==> src/rtl/uart_tx_fifo_pkg.sv <==
// Shared types and constants for the buffered UART transmitter.
// FSM encodings are plain 3-bit localparams so older tools can consume them.
package uart_tx_fifo_pkg;

    typedef logic [7:0] byte_t;

    localparam logic [2:0] UART_IDLE   = 3'd0;
    localparam logic [2:0] UART_START  = 3'd1;
    localparam logic [2:0] UART_DATA   = 3'd2;
    localparam logic [2:0] UART_PARITY = 3'd3;
    localparam logic [2:0] UART_STOP   = 3'd4;

    localparam int UART_DEFAULT_CLK_DIV = 104;

    function automatic logic even_par(input byte_t b);
        return ^b;
    endfunction

endpackage

==> src/rtl/uart_fifo.sv <==
// Byte FIFO: circular buffer whose pointers carry an extra wrap bit.
// A write while full is accepted only when a pop happens on the same edge.
module uart_fifo
    import uart_tx_fifo_pkg::*;
#(
    parameter int DEPTH = 4,
    localparam int AW = $clog2(DEPTH)
) (
    input  logic        clk,
    input  logic        rst,
    input  logic        push,
    input  byte_t       din,
    input  logic        pop,
    output byte_t       dout,
    output logic        full,
    output logic        empty,
    output logic [AW:0] level
);

    localparam logic [AW:0] DEPTH_W = (AW+1)'(DEPTH);

    byte_t       mem [DEPTH];
    logic [AW:0] wr_ptr;
    logic [AW:0] rd_ptr;
    logic        do_pop;
    logic        do_push;

    assign level   = wr_ptr - rd_ptr;
    assign full    = (level == DEPTH_W);
    assign empty   = (level == '0);
    assign do_pop  = pop && !empty;
    assign do_push = push && (!full || do_pop);
    assign dout    = mem[rd_ptr[AW-1:0]];

    always_ff @(posedge clk or posedge rst) begin
        if (rst) begin
            wr_ptr <= '0;
            rd_ptr <= '0;
        end else begin
            if (do_push) wr_ptr <= wr_ptr + 1'b1;
            if (do_pop)  rd_ptr <= rd_ptr + 1'b1;
        end
    end

    // Storage needs no reset; occupancy comes from the pointers alone.
    always_ff @(posedge clk) begin
        if (do_push) mem[wr_ptr[AW-1:0]] <= din;
    end

endmodule

==> src/rtl/uart_tx_fifo.sv <==
// Buffered UART transmitter, 8N1 (8E1 when UART_PARITY_EN is defined).
// Bytes are queued in uart_fifo and sent back-to-back from the FSM below.
module uart_tx_fifo
    import uart_tx_fifo_pkg::*;
#(
    parameter int CLK_DIV    = UART_DEFAULT_CLK_DIV,
    parameter int FIFO_DEPTH = 4,
    localparam int LW = $clog2(FIFO_DEPTH) + 1
) (
    input  logic          clk,
    input  logic          rst,
    input  logic          wr_en,
    input  logic [7:0]    wr_data,
    output logic          tx,
    output logic          busy,
    output logic          fifo_full,
    output logic          fifo_empty,
    output logic [LW-1:0] level,
    output logic          overflow
);

    localparam logic [15:0] DIV_LAST = 16'(CLK_DIV - 1);

    logic [2:0]  state;
    logic [15:0] baud_cnt;
    logic [2:0]  bit_idx;
    byte_t       shreg;
    byte_t       head;
    logic        pop;
    logic        boundary;

    uart_fifo #(.DEPTH(FIFO_DEPTH)) u_fifo (
        .clk   (clk),
        .rst   (rst),
        .push  (wr_en),
        .din   (wr_data),
        .pop   (pop),
        .dout  (head),
        .full  (fifo_full),
        .empty (fifo_empty),
        .level (level)
    );

    assign boundary = (baud_cnt == DIV_LAST);
    assign busy     = (state != UART_IDLE);
    assign pop      = !fifo_empty &&
                      ((state == UART_IDLE) ||
                       (state == UART_STOP && boundary));

`ifdef UART_PARITY_EN
    logic parity;

    always_ff @(posedge clk or posedge rst) begin
        if (rst)      parity <= 1'b0;
        else if (pop) parity <= even_par(head);
    end
`endif

    always_ff @(posedge clk or posedge rst) begin
        if (rst)
            overflow <= 1'b0;
        else if (wr_en && fifo_full && !pop)
            overflow <= 1'b1;
    end

    always_ff @(posedge clk or posedge rst) begin
        if (rst) begin
            state    <= UART_IDLE;
            baud_cnt <= '0;
            bit_idx  <= '0;
            shreg    <= '0;
            tx       <= 1'b1;
        end else if (pop) begin
            // Covers both the idle start and a back-to-back frame.
            shreg    <= head;
            state    <= UART_START;
            tx       <= 1'b0;
            baud_cnt <= '0;
        end else if (state != UART_IDLE) begin
            if (!boundary) begin
                baud_cnt <= baud_cnt + 16'd1;
            end else begin
                baud_cnt <= '0;
                case (state)
                    UART_START: begin
                        state   <= UART_DATA;
                        bit_idx <= '0;
                        tx      <= shreg[0];
                        shreg   <= shreg >> 1;
                    end
                    UART_DATA: begin
                        if (bit_idx == 3'd7) begin
`ifdef UART_PARITY_EN
                            state <= UART_PARITY;
                            tx    <= parity;
`else
                            state <= UART_STOP;
                            tx    <= 1'b1;
`endif
                        end else begin
                            bit_idx <= bit_idx + 3'd1;
                            tx      <= shreg[0];
                            shreg   <= shreg >> 1;
                        end
                    end
`ifdef UART_PARITY_EN
                    UART_PARITY: begin
                        state <= UART_STOP;
                        tx    <= 1'b1;
                    end
`endif
                    default: begin
                        state <= UART_IDLE;
                        tx    <= 1'b1;
                    end
                endcase
            end
        end
    end

endmodule

==> config.mk <==
export PLATFORM = asap7
export DESIGN_NAME = uart_tx_fifo
export DESIGN_NICKNAME = d
export VERILOG_FILES = /design/src/rtl/uart_tx_fifo_pkg.sv /design/src/rtl/uart_fifo.sv /design/src/rtl/uart_tx_fifo.sv
export SDC_FILE = /design/constraint.sdc
export NUM_CORES = 1
export LEC_CHECK = 0
export ABC_CLOCK_PERIOD_IN_PS = 730
export BUFFER_PORTS_ARGS = -buffer_cell BUFx4_ASAP7_75t_R
export CORE_MARGIN = 1
export CORE_UTILIZATION = 61
export CORNER = WC
export DETAILED_ROUTE_END_ITERATION = 10
export GPL_TIMING_DRIVEN = 0
export PLACE_DENSITY = 0.81
export SYNTH_ARGS = -nofsm -noshare
export SYNTH_HDL_FRONTEND = slang
export SYNTH_SLANG_ARGS = --single-unit
==> constraint.sdc <==
# times in ps, capacitances in fF
create_clock -name clk -period 730 [get_ports clk]
set_input_delay 36.5 -clock clk [delete_from_list [all_inputs] [get_ports clk]]
set_output_delay 36.5 -clock clk [all_outputs]
set_load 2 [all_outputs]
# ---- Word-level counts from Yosys, hierarchy flattened
# Memories as Yosys holds them, arrays and structs flattened.
# Index checks and enable logic that the tools add are counted.
# Widths: inputs -> output; s select.
dict set report classes {
  div_mod_pow 0
  multipliers 0
  bitwise_logic 1
  magnitude_cmp 0
  reduce_logical 22
  n_shift 0
  n_mux 22
  n_eq_ne 9
  add_sub_neg 5
}
# cell n
set op_table {}
lappend op_table {{$mux 16} 3}
lappend op_table {{$mux 8} 4}
lappend op_table {{$add 16x1->16 const B} 1}
lappend op_table {{$eq 16x7->1 const B} 1}
lappend op_table {{$pmux 8 s2} 1}
lappend op_table {{$mux 3} 5}
lappend op_table {{$pmux 3 s2} 2}
lappend op_table {{$add 3x1->3 const B} 3}
lappend op_table {{$eq 3x3->1 const B} 3}
lappend op_table {{$logic_and 1x1->1} 6}
lappend op_table {{$logic_not 3->1} 2}
lappend op_table {{$mux 1} 6}
lappend op_table {{$ne 3x3->1 const B} 2}
lappend op_table {{$reduce_bool 2->1} 3}
lappend op_table {{$reduce_bool 3->1} 2}
lappend op_table {{$reduce_and 5->1} 1}
lappend op_table {{$reduce_and 4->1} 1}
lappend op_table {{$eq 3x1->1 const B} 1}
lappend op_table {{$eq 3x2->1 const B} 1}
lappend op_table {{$logic_not 1->1} 3}
lappend op_table {{$reduce_and 3->1} 1}
lappend op_table {{$sub 3x3->3} 1}
lappend op_table {{$logic_or 1x1->1} 2}
lappend op_table {{$ne 2x2->1 const B} 1}
lappend op_table {{3 further kinds} 3}
dict set report word_totals {
  regBits 38
  wordCells 68
  ram_bits 32
  mem_count 1
  out_inout_bits 8
  rom_bits 0
  in_bits 11
  latchBits 0
}
# name depth word_bits read_ports rd_ports_with_merged_regs wr line_no
set mem_list {}
lappend mem_list {u_fifo.mem 4 8 1 0 1 uart_fifo.sv:22} ;# byte_t mem [DEPTH];

# ---- Logic depth before layout (Yosys ltp)
# Gate-level depths: netlist (run 1).
dict set report depth {
  word_depth 9
  mapped_depth 14
  ltp_nobuf 10
}

# ---- By module
# From an unflattened synthesis (run 1), not the netlist that was laid out.
dict set report unflattened {
  cells_unflattened 421
  area_unflattened_um2 60.565
}
# module area_each_um2 cells_per_inst n_inst seq_area_each_um2
set modules_own_cells {}
lappend modules_own_cells {uart_fifo 33.855 231 1 11.606}
lappend modules_own_cells {uart_tx_fifo 26.711 190 1 12.131}

# ---- Least setup slack after synthesis (run 1)
# OpenSTA, ideal clock, no wires.
dict set report synth_path {
  kind {reg2reg}
  startpoint {reg u_fifo.rd_ptr[0]}
  endpoint {reg u_fifo.wr_ptr[0]}
  period_less_slack_ps 643.4
  arrival_ps 609.0
  stages_incl_launch_ff 14
  path_slack_ps 86.6
  setup_time_ps 34.4
  n_path_buf 4
  required_ps 695.6
  path_cell_list {DFFASRHQNx1 BUFx2 INVx1 BUFx2 NAND2x1 FAx1 XNOR2x1 XOR2x2 INVx3 AND2x4 AO221x1 BUFx6f BUFx3 XOR2x2}
}
dict set report synth_between {
  elab_cells_between_ends 9
}
# item line_no
set synth_lines {}
lappend synth_lines {{from (decl)} uart_fifo.sv:24} ;# logic [AW:0] rd_ptr;
lappend synth_lines {{from (signal assigned)} uart_fifo.sv:41} ;# if (do_pop) rd_ptr <= rd_ptr + 1'b1;
lappend synth_lines {{$sub 3x3->3} uart_fifo.sv:28} ;# assign level = wr_ptr - rd_ptr;
lappend synth_lines {{net level[2]} uart_tx_fifo.sv:18} ;# output logic [LW-1:0] level,
lappend synth_lines {{$eq 3x3->1} uart_fifo.sv:29} ;# assign full = (level == DEPTH_W);
lappend synth_lines {{net fifo_full} uart_tx_fifo.sv:16} ;# output logic fifo_full,
lappend synth_lines {{$logic_not 1->1} uart_fifo.sv:32} ;# assign do_push = push && (!full || do_pop);
lappend synth_lines {{$logic_or 1x1->1} uart_fifo.sv:32}
lappend synth_lines {{$logic_and 1x1->1} uart_fifo.sv:32}
lappend synth_lines {{to (signal assigned)} uart_fifo.sv:40} ;# if (do_push) wr_ptr <= wr_ptr + 1'b1;
lappend synth_lines {{to (decl)} uart_fifo.sv:23} ;# logic [AW:0] wr_ptr;
# The timed path passes the listed nets, and every way through them passes these cells.
# A chain may end at the register's enable or synchronous reset.

# ---- Worst setup path in the final report (run 1)
dict set report layout_path {
  startpoint {reg u_fifo.rd_ptr[0]}
  endpoint {mem u_fifo.mem[0][0] (netlist name)}
}
dict set report layout_between {
  elab_chain_len 9
  elab_cells_between_ends 11
}
# item line_no
set layout_lines {}
lappend layout_lines {{$sub 3x3->3 (*)} uart_fifo.sv:28}
lappend layout_lines {{$logic_not 3->1} uart_fifo.sv:30} ;# assign empty = (level == '0);
lappend layout_lines {{$logic_not 1->1} {uart_fifo.sv:31, uart_tx_fifo.sv:46}}
lappend layout_lines {{$logic_and 1x1->1} uart_tx_fifo.sv:46} ;# assign pop = !fifo_empty &&
lappend layout_lines {{$logic_and 1x1->1} uart_fifo.sv:31} ;# assign do_pop = pop && !empty;
lappend layout_lines {{$logic_or 1x1->1 (*)} uart_fifo.sv:32}
lappend layout_lines {{$logic_and 1x1->1 (*)} uart_fifo.sv:32}
lappend layout_lines {{$mux 1 (*)} uart_fifo.sv:47} ;# if (do_push) mem[wr_ptr[AW-1:0]] <= din;
lappend layout_lines {{$mux 1 (not written as such) (*)} uart_fifo.sv:47}
lappend layout_lines {{to (decl)} uart_fifo.sv:22}
# Mark *: on every way between the ends. The rest lies on a longest branch, timed or not.

==> metrics.md, run 1 <==
| Metric | Value |
|---|---|
| Post-synth top area share | `27.0%` |
| Largest cells by area after synthesis | `DFFASRHQNx1, DFFHQNx1, OA21x2` |
| Power density over the cells | `slightly below 8000 nW/um^2` |
| Final HPWL DP | `roughly 710 um` |
| Initial DRT Pass Iterations | `4` |
| Slew headroom | `58.8%` |
| Rows | `34` |
| Worst Setup Start Kind | `flop` |
| Die Span Y | `around 11 um` |
| Power Internal | `0.290 mW` |
| R2R Path Start | `u_fifo.rd_ptr[0]$_DFFE_PP0P_` |
| Die width | `about 11 um` |
| DR iter-0 viols | `100` |
| WL M2 | `362 um` |
| DIE AREA | `129 um^2` |
| Outcome | `finished clean` |
| M4 WL | `around 88 um` |
| # DRC | `0` |
| Cells after Synth | `roughly 390` |
| Num ports | `19` |
| Slew Limit Fails | `0` |
| H-tree depth | `3` |
| Max FO, Critical Path | `10` |
| Area Growth Syn to Fin | `15.3%` |
| Global-route wire length before repair | `roughly 1600 um` |
| Routed WL | `966 um` |
| Data arrival, critical path | `~790 ps` |
| Routed len/inst | `between 1.5 and 2 um` |
| Post-DP Area | `about 60 um^2` |
| Nets | `483` |
| Share of layout cells above drive strength 1 | `32.6%` |
| Psw | `about 0.19 mW` |
| Synth cell types | `34` |
| Setup Slack @ Placement | `around 39 ps` |
| CP Data Required Time | `approximately 800 ps` |
| Fin Setup TNS | `0 ps` |
| Min-delay src | `wr_data[6]` |
| Synth Flop Type | `DFFASRHQNx1` |
| Final instance area | `~62 um^2` |
| CTS root buffer | `BUFx2` |
| Global route total overflow | `0` |
| RSZ-0062 raised after global routing | `no` |
| Total CTS buffers | `9` |
| Yosys warning count | `1` |
| Setup violations, final | `0` |
| Port Buffers | `18` |
| Combinational power share | `roughly 55%` |
| CTS tree | `built` |
| Worst setup startpoint | `u_fifo.rd_ptr[0]$_DFFE_PP0P_` |
| Detailed-route vias per instance | `6.84` |
| CP Class | `reg2reg` |
| Maximum clock rate | `approximately 1400 MHz` |
| Fin crit period | `between 700 and 800 ps` |
| Fraction of registers with async set/reset | `54.3%` |
| Post-synthesis sequential area ratio | `between 40% and 50%` |
| Min-Delay Path Depth | `3` |
| Worst reg2reg path depth | `13` |
| Tot GR Track Use | `around a tenth` |
| Core ar. | `85.3 um^2` |
| Flops & latches, synth | `70` |
| Total number of vias | `between 3000 and 4000` |
| Max IR drop VDD | `around 3300 uV` |
| Cell Area, Synth | `~53 um^2` |
| Sw frac | `between 30 and 40%` |
| Clk pwr share | `approximately 10%` |
| WL M3 | `~500 um` |
| N_diodes | `0` |
| Leakage | `between 600 and 700 nW` |
| Mapped Avg Cell Area | `0.138 um^2` |
| Least-Margin Pin Slew | `~130 ps` |
| Pin count of the biggest net entering global routing | `21` |
| Most common cell after layout, fill and taps aside | `INVx1` |
| DR top layer | `M5` |
| Largest area contributor in the netlist | `DFFASRHQNx1` |
| Reg clk slew, reported paths | `about 60 ps` |
| Final Hold Fails | `0` |
| Max-cap viol count | `0` |
| Critical Path End Type | `flop` |
| Sequential power share | `approximately 34%` |
| HP Class | `in2reg` |
| Antenna-violating nets left | `0` |
| Worst setup margin | `19.0 ps` |
| Setup Buffers After CTS | `0` |
| Vias in the first global route | `3413` |
| RePlAce Congestion | `approximately 0.55` |
| Starting Density | `roughly 63%` |
| Commonest cells after routing, fill and taps aside | `INVx1, BUFx2, DFFASRHQNx1, TIEHIx1, OA21x2` |
| Clk buf depth | `2` |
| Period Utilization, post-route | `between 90% and 100%` |
| Worst Skew | `roughly 11 ps` |
| Worst-skew pair later-pin latency | `99 ps` |
| Clock sinks | `70` |
-- kinds of logic after synthesis --
kind of cell | Yosys count | synth area share (%)
compound gates | 107 | 22.2
xor+xnor | 11 | 3.33
fa+ha+maj | 1 | 0.382
buf+inv | 71 | 7.37
flops | 70 | 44.4
other cells | 1 | 0.0819
simple gates | 127 | 22.2
-- worst max-delay path: stages (launching register included) --
cell	delay (ps)
DFFASRHQNx1	102
BUFx2	55
INVx1	23
BUFx2	47
NAND2x1	29
FAx1	41
XNOR2x1	45
XOR2x2	71
INVx3	19
AND2x4	32
AO221x1	60
BUFx2	56
NOR2x1	56
AO21x1	43
-- repair_timing --
item / 4_1_cts / 5_1_grt
resized for setup: 0 / 0
hold endpoints to repair: 36 / 4
hold buffers: 12 / 4
endpoints found under the setup margin: 0 / 0
-- power groups by stage --
stage	Combinational (mW)	Sequential [mW]	Clock (mW)
3_5_place_dp	0.262	0.167	0
2_1_floorplan	0.218	0.164	0
5_1_grt	0.275	0.166	0.0519
3_3_place_gp	0.258	0.166	0
4_1_cts	0.263	0.164	0.0490
6_report	0.264	0.164	0.0491
-- flip-flops by register name (all words and copies together) (netlist names) --
| name | flops |
|---|---|
| u_fifo.mem | 32 |
| baud_cnt | 16 |
| shreg | 8 |
| bit_idx | 3 |
| state | 3 |
| u_fifo.rd_ptr | 3 |
| u_fifo.wr_ptr | 3 |
| overflow | 1 |
| tx | 1 |
-- per-layer routing --
metal  track usage (%)  up-vias
M5                2.95        0
M7                   0        -
M6                   0        0
M2                21.4     2008
M4                2.20       26
M1                   -     1459
M3                20.5      227
-- area by class of cell --
| cell class | instances | area [um^2] |
|---|---|---|
| Buffer | 21 | 1.72 |
| Clock buffer | 10 | 0.860 |
| Clock inverter | 6 | 0.437 |
| Fill cell | 445 | 23.7 |
| Inverter | 50 | 2.23 |
| Multi-Input combinational cell | 246 | 25.7 |
| Sequential cell | 70 | 23.7 |
| Tap cell | 68 | 1.98 |
| Tie cell | 38 | 1.66 |
| Timing Repair Buffer | 35 | 3.24 |
-- synth_stat cells (2+ instances only) --
| library cell | instances |
|---|---|
| AND2x2 | 10 |
| AND3x1 | 22 |
| AND4x1 | 4 |
| AND5x1 | 3 |
| AO21x1 | 21 |
| AOI211x1 | 2 |
| AOI21x1 | 11 |
| BUFx2 | 16 |
| BUFx3 | 3 |
| BUFx6f | 2 |
| DFFASRHQNx1 | 38 |
| DFFHQNx1 | 32 |
| INVx1 | 49 |
| NAND2x1 | 34 |
| NOR2x1 | 6 |
| NOR2x2 | 2 |
| NOR3x1 | 3 |
| OA211x2 | 19 |
| OA21x2 | 37 |
| OAI21x1 | 6 |
| OAI22x1 | 9 |
| OR3x1 | 26 |
| OR4x1 | 14 |
| XNOR2x2 | 7 |
| XOR2x2 | 3 |
-- worst paths after layout --
kind / end / slack, ps
min in group asynchronous: overflow$_DFFE_PP0P_ / 24
worst min register to register: u_fifo.mem[2][7]$_DFFE_PP_ / 79
worst min-delay path: u_fifo.mem[0][6]$_DFFE_PP_ / 5
max in group asynchronous: baud_cnt[2]$_DFFE_PP0P_ / 584
worst max register to register: u_fifo.mem[0][0]$_DFFE_PP_ / 19
worst max-delay path: u_fifo.mem[0][0]$_DFFE_PP_ / 19
-- metrics by stage --
stage          util (%)  power, mW  hold slack [ps]  cells
5_1_grt            72.2      0.492            0.487    544
4_1_cts            71.9      0.476             4.28    540
6_report           72.2      0.476             4.81    544
3_3_place_gp       69.0      0.425             79.5    511
2_1_floorplan         -      0.382             47.2    425
3_5_place_dp       69.3      0.429             79.6    512
Power figures use the tool's default switching activity.
==> run 2: changes to the inputs <==
--- a/config.mk
+++ b/config.mk
@@ -5,8 +5,9 @@
 export SDC_FILE = /design/constraint.sdc
 export NUM_CORES = 1
 export LEC_CHECK = 0
-export ABC_CLOCK_PERIOD_IN_PS = 730
+export ABC_CLOCK_PERIOD_IN_PS = 800
 export BUFFER_PORTS_ARGS = -buffer_cell BUFx4_ASAP7_75t_R
+export CORE_ASPECT_RATIO = 1.1
 export CORE_MARGIN = 1
 export CORE_UTILIZATION = 61
 export CORNER = WC
==> constraint.sdc (replaced) <==
# times in ps, capacitances in fF
create_clock -name clk -period 800 [get_ports clk]
set_input_delay 40 -clock clk [delete_from_list [all_inputs] [get_ports clk]]
set_output_delay 40 -clock clk [all_outputs]
set_load 2 [all_outputs]
==> metrics.md, run 2 (synthesis results as in run 1) <==
| Metric | Value |
|---|---|
| Outcome | `finished clean (unchanged)` |
| Final HPWL DP | `716 um (was 710 um)` |
| CP Data Required Time | `869 ps (was 804 ps)` |
| Critical Path End Type | `flop (unchanged)` |
| Combinational power share | `55.4% (was 55.3%)` |
| Nets | `478 (was 483)` |
| Vias in the first global route | `3422 (was 3413)` |
| Worst Skew | `9.74 ps (was 11.2 ps)` |
| Setup Buffers After CTS | `0 (unchanged)` |
| Routed len/inst | `1.73 um (was 1.78 um)` |
| Fill cells | `467 (was 445)` |
| Sequential power share | `34.5% (was 34.4%)` |
| Core ar. | `86.1 um^2 (was 85.3 um^2)` |
| Fin Setup TNS | `0 ps (unchanged)` |
| Worst-skew pair later-pin latency | `95 ps (was 99 ps)` |
| Tot GR Track Use | `9.44% (was 9.66%)` |
| Fin crit period | `698 ps (was 711 ps)` |
| Max FO, Critical Path | `10 (unchanged)` |
| Reg clk slew, reported paths | `48 ps (was 59 ps)` |
| Slew Limit Fails | `0 (unchanged)` |
| Rows | `36 (was 34)` |
| DIE AREA | `129 um^2 (about the same)` |
| Clk buf depth | `2 (unchanged)` |
| CTS tree | `built (unchanged)` |
| Data arrival, critical path | `767 ps (was 785 ps)` |
| Most common cell after layout, fill and taps aside | `INVx1 (unchanged)` |
| Period Utilization, post-route | `87.2% (was 97.4%)` |
| Pin count of the biggest net entering global routing | `21 (unchanged)` |
| Area Growth Syn to Fin | `14.7% (was 15.3%)` |
| Antenna-violating nets left | `0 (unchanged)` |
| Detailed-route vias per instance | `6.90 (was 6.84)` |
| Power Internal | `0.266 mW (was 0.290 mW)` |
| Leakage | `622 nW (was 628 nW)` |
| Post-DP Area | `59.2 um^2 (was 59.1 um^2)` |
| Slew headroom | `57.2% (was 58.8%)` |
| Max IR drop VDD | `2610 uV (was 3320 uV)` |
| Global-route wire length before repair | `1580 um (about the same)` |
| Max reg flops | `32 (unchanged)` |
| Die width | `10.9 um (was 11.4 um)` |
| Starting Density | `62.1% (was 62.7%)` |
| Commonest cells after routing, fill and taps aside | `INVx1, BUFx2, DFFASRHQNx1, TIEHIx1, OA21x2 (unchanged)` |
| Share of layout cells above drive strength 1 | `31.6% (was 32.6%)` |
| Reg area | `23.7 um^2 (unchanged)` |
| Max-cap viol count | `0 (unchanged)` |
| RSZ-0062 raised after global routing | `no (unchanged)` |
| # DRC | `0 (unchanged)` |
| Setup violations, final | `0 (unchanged)` |
| DR iter-0 viols | `78 (was 100)` |
| Psw | `0.166 mW (was 0.186 mW)` |
| Routed WL | `940 um (was 966 um)` |
| Num ports | `19 (unchanged)` |
| HP Class | `in2reg (unchanged)` |
| CTS root buffer | `BUFx2 (unchanged)` |
| Least-Margin Pin Slew | `137 ps (was 132 ps)` |
| CP Class | `reg2reg (unchanged)` |
| Total CTS buffers | `9 (unchanged)` |
| Global route total overflow | `0 (unchanged)` |
| Total number of vias | `3747 (was 3720)` |
| Worst Setup Start Kind | `flop (unchanged)` |
| Clk pwr share | `10.1% (was 10.3%)` |
| Die Span Y | `11.8 um (was 11.4 um)` |
| Multi-input logic area | `25.7 um^2 (unchanged)` |
| N_diodes | `0 (unchanged)` |
| Fin util | `71.2% (was 72.2%)` |
| Initial DRT Pass Iterations | `4 (unchanged)` |
| Power density over the cells | `7060 nW/um^2 (was 7740 nW/um^2)` |
| Clock sinks | `70 (unchanged)` |
| Final Hold Fails | `0 (unchanged)` |
| Sw frac | `38.4% (was 38.9%)` |
| Maximum clock rate | `1430 MHz (was 1410 MHz)` |
| RePlAce Congestion | `0.534 (was 0.548)` |
| Reg2Reg Setup Slack | `102 ps (was 19 ps)` |
| H-tree depth | `3 (unchanged)` |
| Final instance area | `61.3 um^2 (was 61.6 um^2)` |
| Port Buffers | `18 (unchanged)` |
-- run 2: power groups by stage --
stage / registers [mW] / clock network, mW / logic, mW
floorplan: 0.150 / 0 / 0.199
global placement: 0.152 / 0 / 0.235
detailed placement: 0.153 / 0 / 0.238
CTS: 0.149 / 0.0441 / 0.239
global route: 0.151 / 0.0464 / 0.251
finish: 0.149 / 0.0436 / 0.240
-- run 2: layout make-up --
type,count,share of cell area [%]
timing repair buffer,30,4.68
multi-input combinational,246,42.0
sequential,70,38.7
inverter,50,3.64
buffer,21,2.81
clock inverter,3,0.309
tap,72,3.42
clock buffer,13,1.76
tie,38,2.71
-- run 2: timing repair --
item	CTS	global route
resized for setup	0	0
hold buffers	10	1
hold endpoints to repair	36	3
-- run 2: path summary, 6_finish.rpt --
check	from	endpoint	cells after the start
max in group asynchronous	rst	u_fifo.wr_ptr[2]$_DFFE_PP0P_	5
hold reg to reg	u_fifo.mem[2][5]$_DFFE_PP_	u_fifo.mem[2][5]$_DFFE_PP_	1
setup / recovery	u_fifo.rd_ptr[0]$_DFFE_PP0P_	u_fifo.wr_ptr[0]$_DFFE_PP0P_	13
min in group asynchronous	rst	bit_idx[2]$_DFFE_PP0P_	4
hold / removal	wr_en	overflow$_DFFE_PP0P_	3
setup reg to reg	u_fifo.rd_ptr[0]$_DFFE_PP0P_	u_fifo.wr_ptr[0]$_DFFE_PP0P_	13
-- run 2: critical path: stages, from the launching register on --
cell and delay [ps]:
DFFASRHQNx1 100, BUFx2 54, INVx1 22, BUFx2 46
NAND2x1 28, FAx1 38, XNOR2x1 44, XOR2x2 71
INVx3 20, AND2x4 32, AO221x1 62, BUFx6f 43
BUFx3 50, XOR2x2 59
-- run 2: per-stage QoR --
step | total power, mW | instances | hold WS, ps | setup WS (ps)
2_1_floorplan | 0.348 | 425 | 50.7 | 157
4_1_cts | 0.433 | 542 | 1.78 | 108
5_1_grt | 0.449 | 543 | 3.36 | 79.3
3_5_place_dp | 0.391 | 516 | 81.7 | 116
6_report | 0.433 | 543 | 10.2 | 102
3_3_place_gp | 0.387 | 515 | 79.4 | 122
-- run 2: layer usage --
layer	track usage (%)	vias to the layer above	wire length (um)
M5	2.62	0	15
M1	-	1450	-
M4	1.81	21	75
M3	21.2	202	506
M6	0	0	0
M2	20.2	2074	343
M7	0	-	0
==> run 3: changes to the inputs <==
--- a/config.mk
+++ b/config.mk
@@ -9,11 +9,12 @@
 export BUFFER_PORTS_ARGS = -buffer_cell BUFx4_ASAP7_75t_R
 export CORE_ASPECT_RATIO = 1.1
 export CORE_MARGIN = 1
-export CORE_UTILIZATION = 61
+export CORE_UTILIZATION = 35
 export CORNER = WC
 export DETAILED_ROUTE_END_ITERATION = 10
 export GPL_TIMING_DRIVEN = 0
-export PLACE_DENSITY = 0.81
+export REMOVE_ABC_BUFFERS = 1
+export SKIP_LAST_GASP = 1
 export SYNTH_ARGS = -nofsm -noshare
 export SYNTH_HDL_FRONTEND = slang
 export SYNTH_SLANG_ARGS = --single-unit
==> metrics.md, run 3 (synthesis results as in run 1) <==
| Metric | Value |
|---|---|
| Num ports | `19 (unchanged)` |
| Worst setup margin | `41.9 ps (was 102 ps)` |
| RePlAce Congestion | `0.528 (was 0.534)` |
| Reg clk slew, reported paths | `35 ps (was 48 ps)` |
| Top cell by count, worst path | `BUFx12f` |
| Placed cell count | `520 (was 516)` |
| Area Growth Syn to Fin | `16.8% (was 14.7%)` |
| Pin count of the biggest net entering global routing | `23 (was 21)` |
| Crit path largest cell delay | `142 ps (was 100 ps)` |
| Power density over the cells | `7400 nW/um^2 (was 7060 nW/um^2)` |
| N_diodes | `0 (unchanged)` |
| Slew headroom | `27.9% (was 57.2%)` |
| Most common cell after layout, fill and taps aside | `INVx1 (unchanged)` |
| Core ar. | `149 um^2 (was 86.1 um^2)` |
| Max FO, Critical Path | `22 (was 10)` |
| HP Class | `in2reg (unchanged)` |
| Clk buf depth | `2 (unchanged)` |
| Max-cap viol count | `0 (unchanged)` |
| Max IR drop VDD | `1800 uV (was 2610 uV)` |
| Outcome | `finished clean (unchanged)` |
| Share of layout cells above drive strength 1 | `29.5% (was 31.6%)` |
| Rows | `47 (was 36)` |
| Total power draw | `0.461 mW (was 0.433 mW)` |
| Initial DRT Pass Iterations | `4 (unchanged)` |
| Post_cts resized | `0 (unchanged)` |
| Critical path cell sequence | `INVx1 > NAND2x1 > FAx1 > XNOR2x1 > XOR2x2 > INVx3 > AND2x4 > AO221x2 > BUFx12f > BUFx12f > NOR3x1 > OA21x2 (was BUFx2 > INVx1 > BUFx2 > NAND2x1 > FAx1 > XNOR2x1 > XOR2x2 > INVx3 > AND2x4 > AO221x1 > BUFx6f > BUFx3 > XOR2x2)` |
| Slew Limit Fails | `0 (unchanged)` |
| # DRC | `0 (unchanged)` |
| Routed WL | `974 um (was 940 um)` |
| Detailed-route vias per instance | `6.53 (was 6.90)` |
| Port Buffers | `18 (unchanged)` |
| Maximum clock rate | `1320 MHz (was 1430 MHz)` |
| Critical Path End Type | `flop (unchanged)` |
| Tot GR Track Use | `5.90% (was 9.44%)` |
| Fin crit period | `758 ps (was 698 ps)` |
| CP Data Required Time | `872 ps (was 869 ps)` |
| CP Class | `reg2reg (unchanged)` |
| H-tree depth | `3 (unchanged)` |
| DIE AREA | `206 um^2 (was 129 um^2)` |
| Period Utilization, post-route | `94.8% (was 87.2%)` |
| Die width | `13.8 um (was 10.9 um)` |
| CTS root buffer | `BUFx4 (was BUFx2)` |
| Antenna-violating nets left | `0 (unchanged)` |
| Max reg flops | `32 (unchanged)` |
| Data arrival, critical path | `831 ps (was 767 ps)` |
| RSZ-0062 raised after global routing | `no (unchanged)` |
| Total number of vias | `3581 (was 3747)` |
| Vias in the first global route | `3187 (was 3422)` |
| Setup Buffers After CTS | `0 (unchanged)` |
| Worst Skew | `6.52 ps (was 9.74 ps)` |
| Global route total overflow | `0 (unchanged)` |
| CP max-delay cell | `DFFASRHQNx1 (unchanged)` |
| Routed len/inst | `1.78 um (was 1.73 um)` |
| Total CTS buffers | `9 (unchanged)` |
| Worst-skew pair later-pin latency | `91 ps (was 95 ps)` |
| Commonest cells after routing, fill and taps aside | `INVx1, DFFASRHQNx1, TIEHIx1 (was INVx1, BUFx2, DFFASRHQNx1, TIEHIx1, OA21x2)` |
| Setup violations, final | `0 (unchanged)` |
| Starting Density | `35.9% (was 62.1%)` |
| Nets | `462 (was 478)` |
| Clock sinks | `70 (unchanged)` |
| Worst Setup Start Kind | `flop (unchanged)` |
| Fill cells | `739 (was 467)` |
| CTS tree | `built (unchanged)` |
| Final Hold Fails | `0 (unchanged)` |
| Final HPWL DP | `690 um (was 716 um)` |
| Setup Slack @ Placement | `43.9 ps (was 116 ps)` |
| Final non-filler cell total | `548 (was 543)` |
| Leakage | `642 nW (was 622 nW)` |
| Global-route wire length before repair | `1570 um (was 1580 um)` |
| Die Span Y | `15.0 um (was 11.8 um)` |
| Least-Margin Pin Slew | `231 ps (was 137 ps)` |
| DR iter-0 viols | `100 (was 78)` |
run 3: cell types whose count changed in the layout (fill, tap and decap cells not counted), sizes merged:
cell / before / now
BUF: 64 / 47
run 3: per-layer routing:
layer  vias to the layer above  wire length (um)  track usage (%)
M1                        1416                 -                -
M2                        2016               410             14.1
M3                         138               488             11.6
M4                          11                63             1.85
M5                           0                11             1.23
M6                           0                 0                0
M7                           -                 0                0
run 3: worst max-delay path, delay by kind of cell (launching register included):
| family | cells | cell delay, ps |
|---|---|---|
| buf+inv | 4 | 174 |
| flops | 1 | 142 |
| simple gates | 3 | 128 |
| xor+xnor | 2 | 118 |
| compound gates | 2 | 114 |
| fa+ha+maj | 1 | 46 |
run 3: stage by stage:
step	instance area [um^2]	setup TNS [ps]	hold slack (ps)	utilization, %
final	62.4	0	16.6	42.0
after detailed placement	58.8	0	76.2	39.6
after floorplan	53.3	-1130	50.7	-
after global routing	62.4	0	11.0	42.0
after global placement	57.9	-5676	80.4	38.9
after CTS	62.1	0	13.6	41.8
run 3: where the power goes:
group | internal (mW) | switching (mW) | total (mW)
clock | 0.0464 | 0.0294 | 0.0759
sequential | 0.128 | 0.0262 | 0.155
combinational | 0.119 | 0.112 | 0.231
run 3: final cells by class:
type                    count  area (um^2)  share of cell area, %
inverters                  50         2.23                   3.58
well taps                  94         2.74                   4.39
flip-flops and latches     70         23.7                   38.0
repair buffers             35         3.83                   6.15
tie cells                  38         1.66                   2.66
clock buffers              12         2.23                   3.58
multi-input cells         246         25.7                   41.2
clock inverters             3        0.219                  0.351
run 3: final timing paths:
path                       depth (start not counted)                         start                         end  slack [ps]
max reg2reg                                       12  u_fifo.rd_ptr[0]$_DFFE_PP0P_  u_fifo.mem[1][4]$_DFFE_PP_          42
max in group asynchronous                          5                           rst              tx$_DFFE_PP1P_         662
min reg2reg                                        1    u_fifo.mem[2][7]$_DFFE_PP_  u_fifo.mem[2][7]$_DFFE_PP_          81
max                                               12  u_fifo.rd_ptr[0]$_DFFE_PP0P_  u_fifo.mem[1][4]$_DFFE_PP_          42
min                                                3                         wr_en        overflow$_DFFE_PP0P_          17
min in group asynchronous                          4                           rst    baud_cnt[13]$_DFFE_PP0P_          26
run 3: timing repair:
item / CTS / global route
hold buffers: 11 / 0
hold endpoints to repair: 25 / 0
endpoints found under the setup margin: 0 / 0
